===== config.mk =====
export PLATFORM = ihp-sg13g2
export DESIGN_NAME = demux_1to4_reg
export DESIGN_NICKNAME = d
export VERILOG_FILES = /design/src/rtl/demux_1to4_reg.sv
export SDC_FILE = /design/constraint.sdc
export NUM_CORES = 1
export LEC_CHECK = 0
export BUFFER_PORTS_ARGS = -buffer_cell sg13g2_buf_2
export CORE_MARGIN = 20
export CORE_UTILIZATION = 40
export CTS_CLUSTER_DIAMETER = 120
export CTS_CLUSTER_SIZE = 6
export DETAILED_ROUTE_END_ITERATION = 16
export HOLD_SLACK_MARGIN = 0.1
export PLACE_DENSITY = 0.71
export SETUP_SLACK_MARGIN = 0.5
export SLEW_MARGIN = 30
export SYNTH_ARGS = -nofsm -noshare
export SYNTH_HDL_FRONTEND = slang
export SYNTH_SLANG_ARGS = --single-unit

===== constraint.sdc =====
create_clock -name clk -period 1.3 [get_ports clk]
set_input_delay 0 -clock clk [delete_from_list [all_inputs] [get_ports clk]]
set_output_delay 0 -clock clk [all_outputs]
set_load 0.02 [all_outputs]

===== src/rtl/demux_1to4_reg.sv =====
// Registered 1-to-4 demultiplexer: one holding register per channel, full throughput.
// Optional per-channel saturating transfer counters when DEMUX_CNT_EN is defined.
module demux_1to4_reg #(
  parameter int DATA_W = 32
) (
  input  logic              clk,
  input  logic              rst_n,
  input  logic [DATA_W-1:0] data_in,
  input  logic [1:0]        select,
  input  logic              in_valid,
  output logic              in_ready,
  output logic [DATA_W-1:0] data_out_0,
  output logic [DATA_W-1:0] data_out_1,
  output logic [DATA_W-1:0] data_out_2,
  output logic [DATA_W-1:0] data_out_3,
  output logic [3:0]        out_valid,
  input  logic [3:0]        out_ready
`ifdef DEMUX_CNT_EN
  ,
  output logic [31:0]       xfer_cnt
`endif
);

  // Handshake: a word moves on any rising edge where valid && ready; valid never
  // waits on ready, and an offered word/select stays put until it is taken.
  typedef enum logic {EMPTY = 1'b0, FULL = 1'b1} chan_state_t;

  chan_state_t       state_q [4];
  chan_state_t       state_d [4];
  logic [DATA_W-1:0] data_q  [4];
  logic [DATA_W-1:0] data_d  [4];
  logic [3:0]        out_xfer;
  logic              in_xfer;

  always_comb begin
    in_ready = (state_q[select] == EMPTY) || out_ready[select];
    in_xfer  = in_valid && in_ready;
    out_xfer = 4'b0000;
    for (int i = 0; i < 4; i++) begin
      state_d[i]  = state_q[i];
      data_d[i]   = data_q[i];
      out_xfer[i] = (state_q[i] == FULL) && out_ready[i];
      if (out_xfer[i]) begin
        state_d[i] = EMPTY;
      end
      // A load on the draining channel overrides the clear, keeping 1 word/cycle.
      if (in_xfer && (select == 2'(i))) begin
        state_d[i] = FULL;
        data_d[i]  = data_in;
      end
    end
  end

  always_ff @(posedge clk or negedge rst_n) begin
    if (!rst_n) begin
      for (int i = 0; i < 4; i++) begin
        state_q[i] <= EMPTY;
        data_q[i]  <= '0;
      end
    end else begin
      for (int i = 0; i < 4; i++) begin
        state_q[i] <= state_d[i];
        data_q[i]  <= data_d[i];
      end
    end
  end

  always_comb begin
    for (int i = 0; i < 4; i++) begin
      out_valid[i] = (state_q[i] == FULL);
    end
  end

  assign data_out_0 = data_q[0];
  assign data_out_1 = data_q[1];
  assign data_out_2 = data_q[2];
  assign data_out_3 = data_q[3];

`ifdef DEMUX_CNT_EN
  logic [7:0] cnt_q [4];
  logic [7:0] cnt_d [4];

  always_comb begin
    for (int i = 0; i < 4; i++) begin
      cnt_d[i] = cnt_q[i];
      if (out_xfer[i] && (cnt_q[i] != 8'hFF)) begin
        cnt_d[i] = cnt_q[i] + 8'd1;
      end
    end
  end

  always_ff @(posedge clk or negedge rst_n) begin
    if (!rst_n) begin
      for (int i = 0; i < 4; i++) begin
        cnt_q[i] <= 8'd0;
      end
    end else begin
      for (int i = 0; i < 4; i++) begin
        cnt_q[i] <= cnt_d[i];
      end
    end
  end

  assign xfer_cnt = {cnt_q[3], cnt_q[2], cnt_q[1], cnt_q[0]};
`endif

endmodule


# ---- Word level (Yosys, flattened, before mapping)
# Cells that the tools add are included.
dict set report classes {
  eq_ne 3
  n_mux 13
  reduce_logical 15
  order_cmp 2
  n_bitwise 2
}
# op n
set op_table {}
lappend op_table {{$mux W1} 11}
lappend op_table {{$logic_and A1 B1 Y1} 9}
lappend op_table {{$reduce_bool A2 Y1} 4}
lappend op_table {{$bmux W1 S2} 2}
lappend op_table {{$eq A2 B2 Y1 const B} 2}
lappend op_table {{$ge A3 B3 Y1 const B} 1}
lappend op_table {{$lt A2 B3 Y1 const B} 1}
lappend op_table {{$not A2 Y3} 1}
lappend op_table {{$eq A2 B1 Y1 const B} 1}
lappend op_table {{$logic_not A2 Y1} 1}
lappend op_table {{$logic_or A1 B1 Y1} 1}
lappend op_table {{$not A1 Y1} 1}
dict set report word_totals {
  elab_cells 43
  ff_bits 132
  out_inout_bits 133
  inputBits 41
}

# ---- Depth between registers and ports, before layout
dict set report depth {
  ltp_word 9
  ltp_mapped 5
  depth_no_buf 3
}

# ---- Least setup slack after synthesis
# No wires, ideal clock.
dict set report synth_timing {
  kind {reg2reg}
  start {register state_q, in the netlist out_valid[0]}
  end {register data_q, in the netlist data_out_0[0]}
  path_slack_ps 336
  period_less_slack_ps 964
  setup_time_ps 122
  path_stages_with_launch 5
  required_ps 1178
  arrival_time_ps 842
  path_cell_list {dfrbpq_1 > nor2b_1 > nor3_2 > buf_8 > mux2_1}
}
dict set report synth_between {
  elab_chain_len 7
}
# element line
set synth_lines {}
lappend synth_lines {{start: declaration} 28} ;# chan_state_t state_q [4];
lappend synth_lines {{start signal: indexed assignment} 62} ;# state_q[i] <= state_d[i];
lappend synth_lines {{$bmux W1 S2} 36} ;# in_ready = (state_q[select] == EMPTY) || out_ready[select];
lappend synth_lines {{$mux W1 (not written as such) (2 in a row)} 36}
lappend synth_lines {{$not A1 Y1} 36}
lappend synth_lines {{$logic_or A1 B1 Y1} 36}
lappend synth_lines {{$logic_and A1 B1 Y1} 37} ;# in_xfer = in_valid && in_ready;
lappend synth_lines {{$logic_and A1 B1 Y1} 47} ;# if (in_xfer && (select == 2'(i))) begin
lappend synth_lines {{end signal: indexed assignment} 63} ;# data_q[i] <= data_d[i];
lappend synth_lines {{end: declaration} 30} ;# logic [DATA_W-1:0] data_q [4];
# Every way passes these cells. The select of a mux whose other input is x is not followed.
# A chain may end at the register's enable or synchronous reset.

# ---- Worst setup path in the final report
dict set report layout_timing {
  start {register state_q, in the netlist out_valid[0]}
  end {register data_q, in the netlist data_out_0[22]}
}
# The elaborated chain is that of the path after synthesis.

==> flow_summary.toml <==
[timing]
final_max_slew_viol_count = 0
rsz0062_at_grt = "true"
drv_fanout = 1
timing.final.hold_violations = 4
holdWs_ns = -0.145
finalSetupTns_ns = 0
skew_ns = 0.00403
period_share_pct = 74.1
setup_violations = 0
fin_crit_ns = 0.964
max_clock_freq_mhz = 1040
slew_headroom_pct = 91.5
worst_slew_pin_slew_ns = 0.214

[finish]
area_growth_syn_to_layout_pct = 50.9
drive_above_1_share_pct = 45.0
utilization_pct = 62.7
antenna_cells = 0
finalNetCount = 652
final_cells = 614

[detailed_routing]
route.detailed.drc = 0
firstDrtPassIters = 4
drt_wl_total_um = 21500
via_per_inst = 5.63
vias = 3454
ant_nets = 0
avgRoutedWirePerCell_um = 35.1
drt-initial-drc-count = 143

[grt]
grt_pass1_wl_um = 31800
grt_max_degree = 17
grt_use_total_pct = 7.84
use_metal2_pct = 19.9
overflow = 0
use_metal3_pct = 12.2
antenna_found_initial = 0
grt_pass1_vias = 4019
grt_util_metal4_pct = 0.145
top_usage_layer = "Metal2"

[setup_path]
path_max_fanout = 8
cp-start-kind = "flip-flop"
end_kind = "flip-flop"
critPathKind = "flip-flop to flip-flop"
critPathRequiredTime_ns = 1.54
arrival_ns = 1.21

[floorplanning]
die_h_um = 193
die_w_um = 193
n_tap_cell = 0
core-area_um2 = 22400
start_util_pct = 41.5
io_pins = 174
row_count = 39
fp.dieArea_um2 = 37100

[pwr]
pwr-share-comb_pct = 14.8
power_frac_seq_pct = 48.6
vdd_drop_max_mv = 13.0
power_leakage_uw = 0.689
power.share.clock_pct = 36.5
p_int_uw = 11200
power_density_nw_per_um2 = 996
switching_power_uw = 2790
netSwitchingFraction_pct = 19.9

[synthesis]
yosysTopAreaCell = "dfrbpq_1"
yosysMostFrequentCell = "dfrbpq_1"
synthDistinctLibCells = 14
synth_cells = 292
synth-seq-cells = 132
ys_seq_area_share_pct = 69.4
synth_nets = 333
synth_area_leaders = "dfrbpq_1, mux2_1, buf_8"
synthTopCellsByCount = "dfrbpq_1, mux2_1, buf_8"
synth_top_area_share_pct = 69.4
netlist_area_um2 = 9320
synth-main-ff-cell = "dfrbpq_1"
avgSynthCellArea_um2 = 31.9
ys_warn_count = 1

[clocking]
clk_pin_slew_ns = 0.02
clk_latency_ns = 0.36
cts_buffers = 49
cts_tree = "built"
cts_root_buf = "buf_8"
htree_num_levels = 5
cts_hold_buf = 37
cts.sinks = 132
clockBufferDepth = 3

[placement]
gp_congestion = 0.556
hpwl_um = 15400
post-place-cells = 501
io_buffers = 173

[run_status]
violations = "hold timing, fanout limit"
outcome = "finished with violations"

[flow_run]
cap_violations = 0

[worst_hold_path]
min_path_type = "primary input to flip-flop"
[per-stage QoR]
stage / worst slack (ns) / power (uW) / hold slack (ns) / area, um2
after floorplan: 0.358 / 7790 / 0.0813 / 9490
after global placement: 0.249 / 8720 / 0.213 / 11000
after detailed placement: 0.217 / 8750 / 0.211 / 11000
after CTS: 0.331 / 14100 / -0.157 / 13900
after global routing: 0.299 / 14500 / -0.158 / 14100
final: 0.336 / 14000 / -0.145 / 14100
[final timing paths]
| kind | to | cells after the start | slack (ns) | from |
|---|---|---|---|---|
| max in group asynchronous | data_out_0[4] | 4 | 0.54 | rst_n |
| max | data_out_0[22] | 5 | 0.34 | out_valid[0] |
| min | out_valid[0] | 2 | -0.14 | select[0] |
| min in group asynchronous | data_out_3[21] | 3 | 0.41 | rst_n |
| max reg2reg | data_out_0[22] | 5 | 0.34 | out_valid[0] |
| min reg2reg | data_out_2[11] | 1 | 0.31 | data_out_2[11] |
[power by group through the flow]
stage	combinational, uW	sequential, uW	clock (uW)
after floorplan	549	7240	0
after global placement	1890	6830	0
after detailed placement	1910	6840	0
after CTS	2070	6810	5170
after global routing	2210	6880	5390
final	2080	6810	5120
[layer usage]
metal | share of wire [%] | routed length (um) | up-vias
Metal1 | - | - | 1803
Metal2 | 56 | 12000 | 1614
Metal4 | 0.72 | 154 | 4
Metal5 | 0.079 | 17 | -
Metal3 | 43 | 9320 | 33
[cell usage in the layout, fill, tap and decap left out, drive strengths merged]
cell type and instances:
buf 295, dfrbpq 132, mux2 128, dlygate4sd3 37
inv 5, nand2b 5, o21ai 4, nor2b 2
nor3 2, and4 2, mux4 1, nand2 1
[cells by family (layout without fill, tap and decap cells)]
kind of cell	Yosys count	count (layout)	synth area share (%)
AO/OA/AOI/OAI	4	4	0.389
buffers and inverters	15	337	3.29
flip-flops	132	132	69.4
multiplexers	129	129	25.4
AND/OR/NAND/NOR	12	12	1.52
[layout make-up]
type	instances	area (um2)
Fill cell	985	8370
Sequential cell	132	6470
Timing Repair Buffer	282	3490
Multi-Input combinational cell	145	2560
Clock buffer	50	1510
Clock inverter	4	21.8
Inverter	1	5.44
[worst max-delay path, stage by stage (launching register included)]
cell,delay [ns]
dfrbpq_2,0.18
nor2b_2,0.08
nor3_2,0.19
buf_8,0.15
buf_16,0.08
mux2_1,0.16
[timing repair]
item	in CTS	in global routing
endpoints found under the hold margin	142	7
endpoints found under the setup margin	127	167
setup buffers	17	5
gates resized for setup	63	18
pin swaps	2	2
gates cloned	0	0
[flip-flops by register name, summed over array words and instances, names as in the netlist]
name,cells
data_out_0,32
data_out_1,32
data_out_2,32
data_out_3,32
out_valid,4
(Power assumes the default switching activity.)
